<file path="config.mk">
export PLATFORM = ihp-sg13g2
export DESIGN_NAME = ad9361_tdd_ctrl
export DESIGN_NICKNAME = d
export VERILOG_FILES = /design/src/rtl/ad9361_tdd_pkg.sv /design/src/rtl/ad9361_tdd_sync_det.sv /design/src/rtl/ad9361_tdd_ctrl.sv
export SDC_FILE = /design/constraint.sdc
export NUM_CORES = 1
export LEC_CHECK = 0
export ABC_AREA = 1
export ABC_CLOCK_PERIOD_IN_PS = 2100
export BUFFER_PORTS_ARGS = -buffer_cell sg13g2_buf_4
export CORE_MARGIN = 20
export CORE_UTILIZATION = 57
export DETAILED_ROUTE_END_ITERATION = 8
export MAX_ROUTING_LAYER = Metal4
export PLACE_DENSITY_LB_ADDON = 0.2
export SLEW_MARGIN = 30
export SYNTH_ARGS = -nofsm -noshare
export SYNTH_HDL_FRONTEND = slang
export SYNTH_SLANG_ARGS = --single-unit
export TNS_END_PERCENT = 10
</file>
<file path="constraint.sdc">
create_clock -name axi_aclk -period 2.1 [get_ports axi_aclk]
set_clock_uncertainty 0.2 [all_clocks]
set_input_delay 0.315 -clock axi_aclk [delete_from_list [all_inputs] [get_ports axi_aclk]]
set_output_delay 0.315 -clock axi_aclk [all_outputs]
set_load 0.005 [all_outputs]
</file>
<file path="src/rtl/ad9361_tdd_pkg.sv">
// ============================================================================
// Module      : ad9361_tdd_pkg
// Description : Shared state encoding and default constants for the AD9361
//               TDD controller.
// Revision    : 1.0 - initial release
// ============================================================================
`default_nettype none

package ad9361_tdd_pkg;

    localparam int c_DEF_CNT_WIDTH      = 24;
    localparam int c_DEF_SYNC_PULSE_LEN = 4;

    typedef enum logic [1:0] {
        ST_IDLE  = 2'd0,
        ST_ARMED = 2'd1,
        ST_RUN   = 2'd2
    } tdd_state_t;

endpackage

`default_nettype wire

</file>
<file path="src/rtl/ad9361_tdd_sync_det.sv">
// ============================================================================
// Module      : ad9361_tdd_sync_det
// Description : Two-flop synchroniser for the external TDD sync input followed
//               by a registered rising-edge detector.
// Revision    : 1.0 - initial release
// ============================================================================
`default_nettype none

module ad9361_tdd_sync_det (
    input  logic clk,
    input  logic rst,
    input  logic i_sync,
    output logic o_rise
);

    logic r_meta;
    logic r_sync;
    logic r_sync_d;
    logic r_rise;

    // The rise pulse is registered so the edge-to-RUN latency is three cycles.
    always_ff @(posedge clk) begin
        if (rst) begin
            r_meta   <= 1'b0;
            r_sync   <= 1'b0;
            r_sync_d <= 1'b0;
            r_rise   <= 1'b0;
        end else begin
            r_meta   <= i_sync;
            r_sync   <= r_meta;
            r_sync_d <= r_sync;
            r_rise   <= r_sync & ~r_sync_d;
        end
    end

    assign o_rise = r_rise;

endmodule

`default_nettype wire

</file>
<file path="src/rtl/ad9361_tdd_ctrl.sv">
// ============================================================================
// Module      : ad9361_tdd_ctrl
// Description : Frame-based TDD sequencer driving AD9361 ENABLE/TXNRX pins,
//               master or slave to an external sync. Optional sync pulse
//               output is built only with AD9361_TDD_SYNC_OUT_EN defined.
// Revision    : 1.0 - initial release
// ============================================================================
`default_nettype none

module ad9361_tdd_ctrl
    import ad9361_tdd_pkg::*;
#(
    parameter int NUM_DEV        = 2,
    parameter int CNT_WIDTH      = c_DEF_CNT_WIDTH,
    parameter int SYNC_PULSE_LEN = c_DEF_SYNC_PULSE_LEN
) (
    input  logic                 axi_aclk,
    input  logic                 axi_areset,
    input  logic                 ctrl_en,
    input  logic                 ctrl_sync_ext,
    input  logic [NUM_DEV-1:0]   ctrl_dev_mask,
    input  logic [CNT_WIDTH-1:0] ctrl_frame_len,
    input  logic [CNT_WIDTH-1:0] ctrl_rx_on,
    input  logic [CNT_WIDTH-1:0] ctrl_rx_off,
    input  logic [CNT_WIDTH-1:0] ctrl_tx_on,
    input  logic [CNT_WIDTH-1:0] ctrl_tx_off,
    input  logic                 tdd_sync_i,
    output logic                 tdd_sync_o,
    output logic                 tdd_sync_t,
    output logic [NUM_DEV-1:0]   enable,
    output logic [NUM_DEV-1:0]   txnrx,
    output logic [CNT_WIDTH-1:0] frame_cnt,
    output logic                 busy
);

    tdd_state_t           r_state;
    logic [CNT_WIDTH-1:0] r_frame_cnt;
    logic [CNT_WIDTH-1:0] r_frame_len;
    logic [CNT_WIDTH-1:0] r_rx_on;
    logic [CNT_WIDTH-1:0] r_rx_off;
    logic [CNT_WIDTH-1:0] r_tx_on;
    logic [CNT_WIDTH-1:0] r_tx_off;
    logic                 r_sync_ext;
    logic [NUM_DEV-1:0]   r_mask;
    logic [NUM_DEV-1:0]   r_enable;
    logic [NUM_DEV-1:0]   r_txnrx;

    logic w_sync_rise;
    logic w_rx_act;
    logic w_tx_act;

    ad9361_tdd_sync_det u_sync_det (
        .clk    (axi_aclk),
        .rst    (axi_areset),
        .i_sync (tdd_sync_i),
        .o_rise (w_sync_rise)
    );

    // Windows do not wrap: on >= off yields an empty window.
    assign w_rx_act = (r_frame_cnt >= r_rx_on) && (r_frame_cnt < r_rx_off);
    assign w_tx_act = (r_frame_cnt >= r_tx_on) && (r_frame_cnt < r_tx_off);

    always_ff @(posedge axi_aclk) begin
        if (axi_areset) begin
            r_state     <= ST_IDLE;
            r_frame_cnt <= '0;
            r_frame_len <= '0;
            r_rx_on     <= '0;
            r_rx_off    <= '0;
            r_tx_on     <= '0;
            r_tx_off    <= '0;
            r_sync_ext  <= 1'b0;
            r_mask      <= '0;
            r_enable    <= '0;
            r_txnrx     <= '0;
        end else if (!ctrl_en) begin
            r_state     <= ST_IDLE;
            r_frame_cnt <= '0;
            r_enable    <= '0;
            r_txnrx     <= '0;
        end else begin
            case (r_state)
                ST_IDLE: begin
                    r_frame_len <= ctrl_frame_len;
                    r_rx_on     <= ctrl_rx_on;
                    r_rx_off    <= ctrl_rx_off;
                    r_tx_on     <= ctrl_tx_on;
                    r_tx_off    <= ctrl_tx_off;
                    r_sync_ext  <= ctrl_sync_ext;
                    r_mask      <= ctrl_dev_mask;
                    r_frame_cnt <= '0;
                    r_enable    <= '0;
                    r_txnrx     <= '0;
                    r_state     <= ctrl_sync_ext ? ST_ARMED : ST_RUN;
                end
                ST_ARMED: begin
                    r_frame_cnt <= '0;
                    r_enable    <= '0;
                    r_txnrx     <= '0;
                    if (w_sync_rise) begin
                        r_state <= ST_RUN;
                    end
                end
                ST_RUN: begin
                    if (r_sync_ext && w_sync_rise) begin
                        r_frame_cnt <= '0;
                    end else if (r_frame_cnt == r_frame_len) begin
                        r_frame_cnt <= '0;
                    end else begin
                        r_frame_cnt <= r_frame_cnt + 1'b1;
                    end
                    r_enable <= r_mask & {NUM_DEV{w_rx_act | w_tx_act}};
                    r_txnrx  <= r_mask & {NUM_DEV{w_tx_act}};
                end
                default: begin
                    r_state     <= ST_IDLE;
                    r_frame_cnt <= '0;
                    r_enable    <= '0;
                    r_txnrx     <= '0;
                end
            endcase
        end
    end

    assign frame_cnt = r_frame_cnt;
    assign enable    = r_enable;
    assign txnrx     = r_txnrx;
    assign busy      = (r_state != ST_IDLE);

`ifdef AD9361_TDD_SYNC_OUT_EN
    localparam logic [CNT_WIDTH-1:0] c_PULSE_LEN = CNT_WIDTH'(SYNC_PULSE_LEN);

    logic r_sync_o;

    // Pulse aligned with the enable/txnrx pipeline: high for the first
    // SYNC_PULSE_LEN counts of each frame.
    always_ff @(posedge axi_aclk) begin
        if (axi_areset || !ctrl_en) begin
            r_sync_o <= 1'b0;
        end else begin
            r_sync_o <= (r_state == ST_RUN) && !r_sync_ext &&
                        (r_frame_cnt < c_PULSE_LEN);
        end
    end

    assign tdd_sync_o = r_sync_o;
    assign tdd_sync_t = ~(busy & ~r_sync_ext);
`else
    assign tdd_sync_o = 1'b0;
    assign tdd_sync_t = 1'b1;
`endif

endmodule

`default_nettype wire

</file>
After elaboration in Yosys (flattened, before gate mapping)
Cells that the tools add are included.
{"block": "op_classes", "n_addsub": 1, "multipliers": 0, "magnitude_cmp": 4, "bitwise": 7, "muxes": 3, "n_shift": 0, "div": 0, "n_eq_ne": 4, "reduce_logical": 10}
{"cell": "24-bit greater-or-equal comparator", "n": 2}
{"cell": "24-bit < comparator", "n": 2}
{"cell": "24-bit by 1-bit adder with 24-bit output, second input constant", "n": 1}
{"cell": "24-bit equality test", "n": 1}
{"cell": "2-bit one-hot mux with 3 select lines", "n": 1}
{"cell": "5-bit OR reduction", "n": 1}
{"cell": "2-bit bitwise AND", "n": 2}
{"cell": "2-bit 2-to-1 mux", "n": 2}
{"cell": "2-bit AND reduction", "n": 2}
{"cell": "1-bit logical AND", "n": 3}
{"cell": "1-bit inverter", "n": 3}
{"cell": "3-bit OR reduction", "n": 1}
{"cell": "2-bit by 1-bit equality test with 1-bit output, second input constant", "n": 1}
{"cell": "2-bit equality test, second input constant", "n": 1}
{"cell": "2-bit zero test", "n": 1}
{"cell": "2-bit by 1-bit inequality test with 1-bit output, second input constant", "n": 1}
{"cell": "2-bit nonzero test", "n": 1}
{"cell": "2-bit OR reduction", "n": 1}
{"cell": "1-bit bitwise AND", "n": 1}
{"cell": "1-bit bitwise OR", "n": 1}
{"block": "word_totals", "latch_bits": 0, "ff_bits": 157, "wordCells": 44, "ramBits": 0, "rom_bits": 0, "output_inout_bits": 31, "memories": 0}

Logic depth before layout (Yosys ltp)
Gate-level depths: netlist of run 1.
{"block": "depth", "ltp_word": 4, "depth_mapped": 19, "mapped_depth_nobuf": 18}

By module
From an unflattened synthesis of run 1, not the netlist that was laid out.
{"block": "unflattened", "cells_unflattened": 1066, "hier_area_um2": 15224.8}
{"mod": "ad9361_tdd_ctrl", "cells_each": 1056, "n_inst": 1, "area_per_inst_um2": 14969.0}
{"mod": "ad9361_tdd_sync_det", "cells_each": 10, "n_inst": 1, "area_per_inst_um2": 255.8}

Worst setup path after synthesis of run 1
OpenSTA, ideal clock, no wires.
{"block": "synth_timing", "path_kind": "reg2reg", "from": "reg r_frame_cnt[2] (netlist: frame_cnt[2])", "to": "reg r_frame_cnt[19] (netlist: frame_cnt[19])", "setup_slack_ps": 248, "t_arrival_ps": 1532, "n_path_buf": 1, "synth_period_minus_slack_ps": 1852, "path_stages_with_launch": 13, "setup_ps": 120, "cell_sequence": "dfrbpq_1 -> buf_8 -> nand3_1 -> nor3_2 -> nand4_1 -> nor2_2 -> nand3_1 -> nor3_2 -> nand3_1 -> nor3_2 -> and2_1 -> nor2_1 -> nor2_1"}
{"block": "synth_between", "elab_chain_len": 2, "elab_cells_between_ends": 3}
{"element": "start, declared", "line": "ad9361_tdd_ctrl.sv:37", "rtl": "logic [CNT_WIDTH-1:0] r_frame_cnt;"}
{"element": "start signal, assigned", "line": "ad9361_tdd_ctrl.sv:110", "rtl": "r_frame_cnt <= r_frame_cnt + 1'b1;"}
{"element": "parallel branches: the longest is 2 deep, another holds 24-bit by 1-bit adder with 24-bit output"}
Several ways; the timed one is not identified.
A chain may end at the register's enable or synchronous reset.

Final worst setup path of run 1
{"block": "layout_timing", "from": "reg r_frame_cnt[0] (netlist: frame_cnt[0])", "to": "reg r_frame_cnt[19] (netlist: frame_cnt[19])"}
The elaborated chain is that of the path after synthesis.

==> results of run 1 <==
-- power by group --
| group | total, uW | internal [uW] | switching (uW) |
|---|---|---|---|
| Clock | 3270 | 2260 | 1010 |
| Combinational | 824 | 402 | 422 |
| Sequential | 4360 | 4290 | 69.0 |
| Total | 8460 | 6950 | 1500 |
-- flip-flops by register name, summed over array words and instances (netlist names) --
signal,count
enable,2
frame_cnt,24
r_frame_len,24
r_mask,2
r_rx_off,24
r_rx_on,24
r_state,2
r_sync_ext,1
r_tx_off,24
r_tx_on,24
txnrx,2
u_sync_det.o_rise,1
u_sync_det.r_meta,1
u_sync_det.r_sync,1
u_sync_det.r_sync_d,1
-- worst paths after layout --
kind	end	slack (ps)	cells after the start
setup / recovery	frame_cnt[19]	1	12
hold / removal	r_rx_on[12]	10	3
hold reg to reg	u_sync_det.o_rise	40	1
setup reg to reg	frame_cnt[19]	1	12
-- stage by stage --
| step | util (%) | cells | setup TNS [ps] | setup WS, ps | total power [uW] |
|---|---|---|---|---|---|
| floorplan | - | 1223 | 0 | 248 | 4750 |
| global placement | 72.6 | 1409 | 0 | 125 | 5010 |
| detailed placement | 72.6 | 1409 | -54.7 | -29.8 | 5030 |
| CTS | 85.9 | 1579 | -65.1 | -46.1 | 8420 |
| global route | 86.3 | 1590 | -551 | -122 | 8690 |
| finish | 86.3 | 1590 | 0 | 1.40 | 8460 |
-- final cells by class --
type                            count  area (um2)
Clock buffer                       49        1500
Clock inverter                      3        16.3
Fill cell                         856        3530
Inverter                          177         967
Multi-Input combinational cell    661        5950
Sequential cell                   157        7690
Tie cell                          159        1150
Timing Repair Buffer              384        5020
-- critical path: stages (launching register included) --
cell and delay, ps:
dfrbpq_2 200, nand3_1 140, nor3_2 180, nand4_1 150
buf_4 110, nor2_2 60, nand3_1 150, nor3_2 150
nand3_1 180, nor3_2 190, and2_1 140, nor2_1 40
nor2_1 70
-- timing repair --
item	4_1_cts	5_1_grt
setup buffers	0	11
pin swaps	0	7
endpoints found under the hold margin	120	0
hold buffers	118	0
gates resized for setup	1	5
setup endpoints to repair	3	24
-- cell families (layout without fill, tap and decap cells) --
group / after synthesis / count (layout) / synth area share [%]
buf+inv: 246 / 613 / 10.1
flops: 157 / 157 / 50.7
other cells: 2 / 159 / 0.0956
xor+xnor: 16 / 16 / 1.53
compound gates: 350 / 350 / 21.8
simple gates: 295 / 295 / 15.8
-- metal layers --
metal	GRT usage [%]	part of all wire, %	wire length (um)	vias to the layer above
Metal1	-	-	-	4545
Metal2	33.1	53	20900	4160
Metal3	18.4	40	16000	450
Metal4	1.01	7.4	2960	0
Metal5	-	0	0	-
-- layout by cell type, fill, tap and decap left out, types with 5 or more instances in the layout --
master and n:
a21oi_1 142, a221oi_1 8, a22oi_1 48, buf_1 101, buf_16 16, buf_2 7
buf_4 158, buf_8 33, dfrbpq_1 155, dlygate4sd3_1 118, inv_1 178, nand2_1 114
nand2b_1 7, nand3_1 12, nand4_1 13, nor2_1 89, nor2b_1 6, nor3_1 31
nor3_2 5, nor4_1 8, o21ai_1 152, tiehi 158, xnor2_1 6, xor2_1 10
==> impl_metrics.ini, run 1 <==
[logic_synthesis]
yosysTopAreaCell = dfrbpq_1
synth.most_common_cell = inv_1
yosysSeqAreaShare_pct = 50.7
synthCells = 1066
synthesis.area_um2 = 15200
netlist.area_leader.share_pct = 50.7
syn_avg_cell_area_um2 = 14.2
ys_ff_latch = 157
synth_flop_cell = dfrbpq_1
synth_cell_types = 29
yosys-top-cells-area = dfrbpq_1, o21ai_1, a21oi_1
synth_common_cells = inv_1, dfrbpq_1, o21ai_1
yosys_warnings = 1

[hold_path]
worstHoldStart = ctrl_rx_on[12]
hp-class = in2reg

[clocking]
clkLatencyLatePin_ps = 370
cts_sinks = 157
clock_tree.buffer_depth = 3
clk_pin_slew_ps = 30
cts_root_buf = buf_8
cts_tree = built
numCtsBuffers = 49
htreeDepth = 5

[timing]
holdWs_ps = 9.73
final_hold_viol_count = 0
drv_fanout = 1
relSlewSlack_pct = 84.8
fin_crit_sh_pct = 99.9
layout_min_cycle_time_ps = 2100
timing.final.max_slew_violations = 0
rsz0062_at_grt = yes
fmax_mhz = 477
tightest_slew_ps = 381
setup_viol = 0

[die]
tapCellCount = 0
pin_count = 158
fp.dieArea_um2 = 41300
die_h_um = 203
die_w_um = 203
row_count = 42
start_util_pct = 58.8
core_area_um2 = 25800

[critical_path]
cp-startpoint = frame_cnt[0]
crit_fanout = 5
crit_required_ps = 2140
worstSetupStartpointType = flip-flop
crit_type = reg2reg
timing.rr.start = frame_cnt[0]
cp-end-kind = flip-flop
arrival_ps = 2140

[cells_and_area]
postLayoutCellArea_um2 = 22300
drive_gt1_share_pct = 14.2
n_antenna_cell = 0
final_nets = 1716
area_delta_synth_final_pct = 46.9

[grt]
grt_pass1_wl_mm = 61.4
overflow = 0
grt_pass1_vias = 9041
grt_use_total_pct = 17.6
grt_antenna_before_repair = 0
grt_max_degree = 17

[placement]
place_congestion = 0.693
post_dp_cell_area_um2 = 18700
dp_hpwl_mm = 28.2
port_buffers = 155

[route]
postRouteAntennaNets = 0
wl_mm = 39.8
wl_per_cell_um = 25.1
viasPerCell = 5.76
num_vias = 9155
drt_iter0_drc = 680
first_pass_iters = 5
post-route-drc-count = 0

[power_and_ir_drop]
leakage_uw = 0.432
max-vdd-ir-drop_mv = 4.92
power_density_nw_per_um2 = 379

[outcome]
violations = fanout limit
status = finished with violations

[flow_run]
cap_violations = 0
No activity file was read; power rests on OpenSTA's default activity.
==> run 2, diff against run 1 <==
--- a/config.mk
+++ b/config.mk
@@ -8,9 +8,9 @@
 export ABC_AREA = 1
 export ABC_CLOCK_PERIOD_IN_PS = 2100
 export BUFFER_PORTS_ARGS = -buffer_cell sg13g2_buf_4
-export CORE_MARGIN = 20
 export CORE_UTILIZATION = 57
 export DETAILED_ROUTE_END_ITERATION = 8
+export GPL_ROUTABILITY_DRIVEN = 0
 export MAX_ROUTING_LAYER = Metal4
 export PLACE_DENSITY_LB_ADDON = 0.2
 export SLEW_MARGIN = 30
==> constraint.sdc (replaced) <==
create_clock -name axi_aclk -period 2.1 [get_ports axi_aclk]
set_clock_uncertainty 0.2 [all_clocks]
set_input_delay 0.63 -clock axi_aclk [delete_from_list [all_inputs] [get_ports axi_aclk]]
set_output_delay 0.63 -clock axi_aclk [all_outputs]
set_load 0.005 [all_outputs]
==> impl_metrics.ini, run 2 (same netlist as run 1, synthesis figures left out) <==
[timing]
final_hold_viol_count = 0
setup_slack_ps = 118
holdWs_ps = 39.3
rsz0062_at_grt = no
layout_min_cycle_time_ps = 1980
tightest_slew_ps = 241
fin_tns_setup_ps = 0
fmax_mhz = 505
relSlewSlack_pct = 90.4
fin_crit_sh_pct = 94.4
drv_fanout = 1
setup_viol = 0
timing.final.max_slew_violations = 0

[route]
wl_metal3_mm = 14.9
dr_wl_metal4_mm = 2.13
first_pass_iters = 5
post-route-drc-count = 0
wl_mm = 34.7
viasPerCell = 5.63
drt_iter0_drc = 566
top_layer = Metal4
num_vias = 8220
metal2_length_mm = 17.6
postRouteAntennaNets = 0
wl_per_cell_um = 23.8

[flow_run]
cap_violations = 0

[critical_path]
cp-end-kind = flip-flop
crit_required_ps = 2150
arrival_ps = 2030
reg2reg_depth = 13
crit_fanout = 5
worstSetupStartpointType = flip-flop
crit_type = reg2reg

[clocking]
cts_hold_buf = 0
clkLatencyLatePin_ps = 370
clk_pin_slew_ps = 30
cts_sinks = 157
cts_root_buf = buf_8
clock_tree.buffer_depth = 3
cts_tree = built
numCtsBuffers = 49
htreeDepth = 5

[die]
tapCellCount = 0
start_util_pct = 58.8
die_w_um = 198
pin_count = 158
die_h_um = 198
fp.dieArea_um2 = 39300
core_area_um2 = 25800
row_count = 42

[grt]
overflow = 0
grt_use_total_pct = 16.5
grt_pass1_vias = 8311
grt_max_degree = 17
grt_pass1_wl_mm = 54.1
grt_antenna_before_repair = 0

[cells_and_area]
fillers = 1100
final_nets = 1586
ff_latch_area_um2 = 7690
final_cells = 1460
multi_input_area_um2 = 5940
n_antenna_cell = 0
final_common_cell = inv_1
area_delta_synth_final_pct = 33.6
drive_gt1_share_pct = 15.1
layout_common_cells = inv_1, buf_4, tiehi

[power_and_ir_drop]
leakage_uw = 0.495
power_density_nw_per_um2 = 409
fin_total_pwr_uw = 8290
max-vdd-ir-drop_mv = 12.7

[outcome]
status = finished with violations
violations = fanout limit

[placement]
port_buffers = 155
preCtsSetupSlack_ps = 39.0
place_inst = 1405
dp_hpwl_mm = 27.0

[hold_path]
hp-class = reg2reg
holdPathStages = 1
run 2: final timing paths:
kind | start | endpoint | slack (ps)
max reg2reg | frame_cnt[0] | frame_cnt[19] | 120
min reg2reg | u_sync_det.r_sync_d | u_sync_det.o_rise | 40
max | frame_cnt[0] | frame_cnt[19] | 120
min | u_sync_det.r_sync_d | u_sync_det.o_rise | 40
run 2: cell type report:
cell class                      count  area share, %
Clock buffer                       49           7.42
Timing Repair Buffer              254           14.8
Multi-Input combinational cell    661           29.3
Sequential cell                   157           37.9
Inverter                          177           4.78
Tie cell                          159           5.69
Clock inverter                      3         0.0805
run 2: report_power, final:
group | internal (uW) | switching [uW]
clock | 2260 | 1000
sequential | 4290 | 65.2
combinational | 282 | 385
total | 6830 | 1450
run 2: routing by layer:
layer   GRT usage (%)  vias up
Metal4          0.948        0
Metal1              -     4292
Metal3           18.2      308
Metal2           29.7     3620
Metal5              -        -
run 2: worst max-delay path, cell delays in order (launching register included):
cell and delay, ps:
dfrbpq_1 210, nand3_1 140, nor3_2 120, nand4_1 140
buf_4 110, nor2_2 70, nand3_1 150, nor3_2 140
nand3_1 100, buf_4 100, nor3_2 150, and2_1 150
nor2_1 40, nor2_1 50
run 2: per-stage QoR:
stage / util [%] / area, um2
after floorplan: - / 16300
after global placement: 72.4 / 18700
after detailed placement: 72.4 / 18700
after CTS: 78.3 / 20200
after global routing: 78.5 / 20300
final: 78.5 / 20300
run 2: timing repair:
| action | 4_1_cts | 5_1_grt |
|---|---|---|
| setup endpoints to repair | 0 | 10 |
| gates resized for setup | 0 | 3 |
| setup buffers | 0 | 3 |
==> run 3, diff against run 2 <==
--- a/config.mk
+++ b/config.mk
@@ -7,7 +7,7 @@
 export LEC_CHECK = 0
 export ABC_AREA = 1
 export ABC_CLOCK_PERIOD_IN_PS = 2100
-export BUFFER_PORTS_ARGS = -buffer_cell sg13g2_buf_4
+export BUFFER_PORTS_ARGS = -buffer_cell sg13g2_buf_2
 export CORE_UTILIZATION = 57
 export DETAILED_ROUTE_END_ITERATION = 8
 export GPL_ROUTABILITY_DRIVEN = 0
==> impl_metrics.ini, run 3 (same netlist as run 1, synthesis figures left out) <==
[cells_and_area]
n_antenna_cell = 0
final_common_cell = inv_1
multi_input_area_um2 = 5940
finalCoreUtilization_pct = 75.4
fillers = 1227
drive_gt1_share_pct = 15.1
final_nets = 1593
layout_common_cells = inv_1, buf_2, tiehi
ff_latch_area_um2 = 7690
area_delta_synth_final_pct = 28.3

[clocking]
cts_sinks = 157
numCtsBuffers = 49
clock_tree.buffer_depth = 3
clkLatencyLatePin_ps = 370
htreeDepth = 5
cts_tree = built
clk_pin_slew_ps = 30
cts_root_buf = buf_8

[outcome]
status = finished with violations
violations = fanout limit

[critical_path]
cp-end-kind = flip-flop
worstSetupStartpointType = flip-flop
arrival_ps = 2050
crit_fanout = 4
crit_type = reg2reg
crit_required_ps = 2140

[route]
drt_iter0_drc = 531
post-route-drc-count = 0
viasPerCell = 5.62
first_pass_iters = 5
num_vias = 8251
metal2_length_mm = 18.2
wl_mm = 35.0
wl_per_cell_um = 23.8
dr_wl_metal4_mm = 1.89
wl_metal3_mm = 14.9
postRouteAntennaNets = 0

[timing]
timing.final.max_slew_violations = 0
tightest_slew_ps = 218
fin_crit_sh_pct = 95.7
final_hold_viol_count = 0
rsz0062_at_grt = yes
drv_fanout = 1
fin_tns_setup_ps = 0
fmax_mhz = 498
layout_min_cycle_time_ps = 2010
holdWs_ps = 39.1
setup_viol = 0
relSlewSlack_pct = 91.3

[grt]
grt_max_degree = 17
grt_use_total_pct = 16.6
overflow = 0
grt_pass1_vias = 8388
grt_pass1_wl_mm = 54.4
grt_antenna_before_repair = 0

[die]
start_util_pct = 58.8
die_h_um = 198
row_count = 42
fp.dieArea_um2 = 39300
tapCellCount = 0
pin_count = 158
core_area_um2 = 25800
die_w_um = 198

[hold_path]
hp-class = reg2reg

[power_and_ir_drop]
power_density_nw_per_um2 = 424
fin_total_pwr_uw = 8260
leakage_uw = 0.505
max-vdd-ir-drop_mv = 25.5

[placement]
port_buffers = 155
dp_hpwl_mm = 28.0

[flow_run]
cap_violations = 0
## run 3: final timing paths
kind | start | to | slack (ps) | cells past startpoint
hold reg to reg | u_sync_det.r_sync_d | u_sync_det.o_rise | 40 | 1
setup reg to reg | frame_cnt[1] | frame_cnt[20] | 90 | 12
setup / recovery | frame_cnt[1] | frame_cnt[20] | 90 | 12
hold / removal | u_sync_det.r_sync_d | u_sync_det.o_rise | 40 | 1
## run 3: per-layer routing
metal   GRT usage [%]  vias to the layer above  part of all wire (%)
Metal1              -                     4297                     -
Metal5              -                        -                     0
Metal3           18.4                      294                    43
Metal4          0.338                        0                   5.4
Metal2           30.4                     3660                    52
## run 3: layout make-up
| cell class | count | area share [%] |
|---|---|---|
| clock buffer | 49 | 7.72 |
| clock inverter | 3 | 0.0838 |
| inverter | 177 | 4.96 |
| multi-input combinational | 661 | 30.5 |
| sequential | 157 | 39.5 |
| tie | 159 | 5.92 |
| timing repair buffer | 261 | 11.3 |
## run 3: critical path, stage by stage, from the launching register on
cell	delay (ps)
dfrbpq_1	180
nand3_1	160
nor3_2	130
nand4_1	100
buf_2	110
nor2_2	80
nand3_1	140
nor3_2	140
nand3_1	190
nor3_2	170
buf_2	120
nand2b_1	70
a21oi_1	80
## run 3: metrics by stage
| stage | worst slack [ps] | cells | cell area (um2) |
|---|---|---|---|
| finish | 90.9 | 1467 | 19500 |
| global route | -26.9 | 1467 | 19500 |
| CTS | 94.1 | 1463 | 19400 |
| detailed placement | 98.9 | 1411 | 17900 |
| global placement | 149 | 1411 | 17900 |
| floorplan | 112 | 1223 | 16300 |
## run 3: where the power goes
| part | total (uW) | internal (uW) | switching, uW |
|---|---|---|---|
| logic | 615 | 233 | 381 |
| registers | 4360 | 4290 | 70.0 |
| clock network | 3290 | 2260 | 1030 |
## run 3: repair_timing
| action | 4_1_cts | 5_1_grt |
|---|---|---|
| setup endpoints to repair | 0 | 8 |
| setup buffers | 0 | 4 |
| resized for setup | 0 | 2 |
| hold buffers | 0 | 0 |
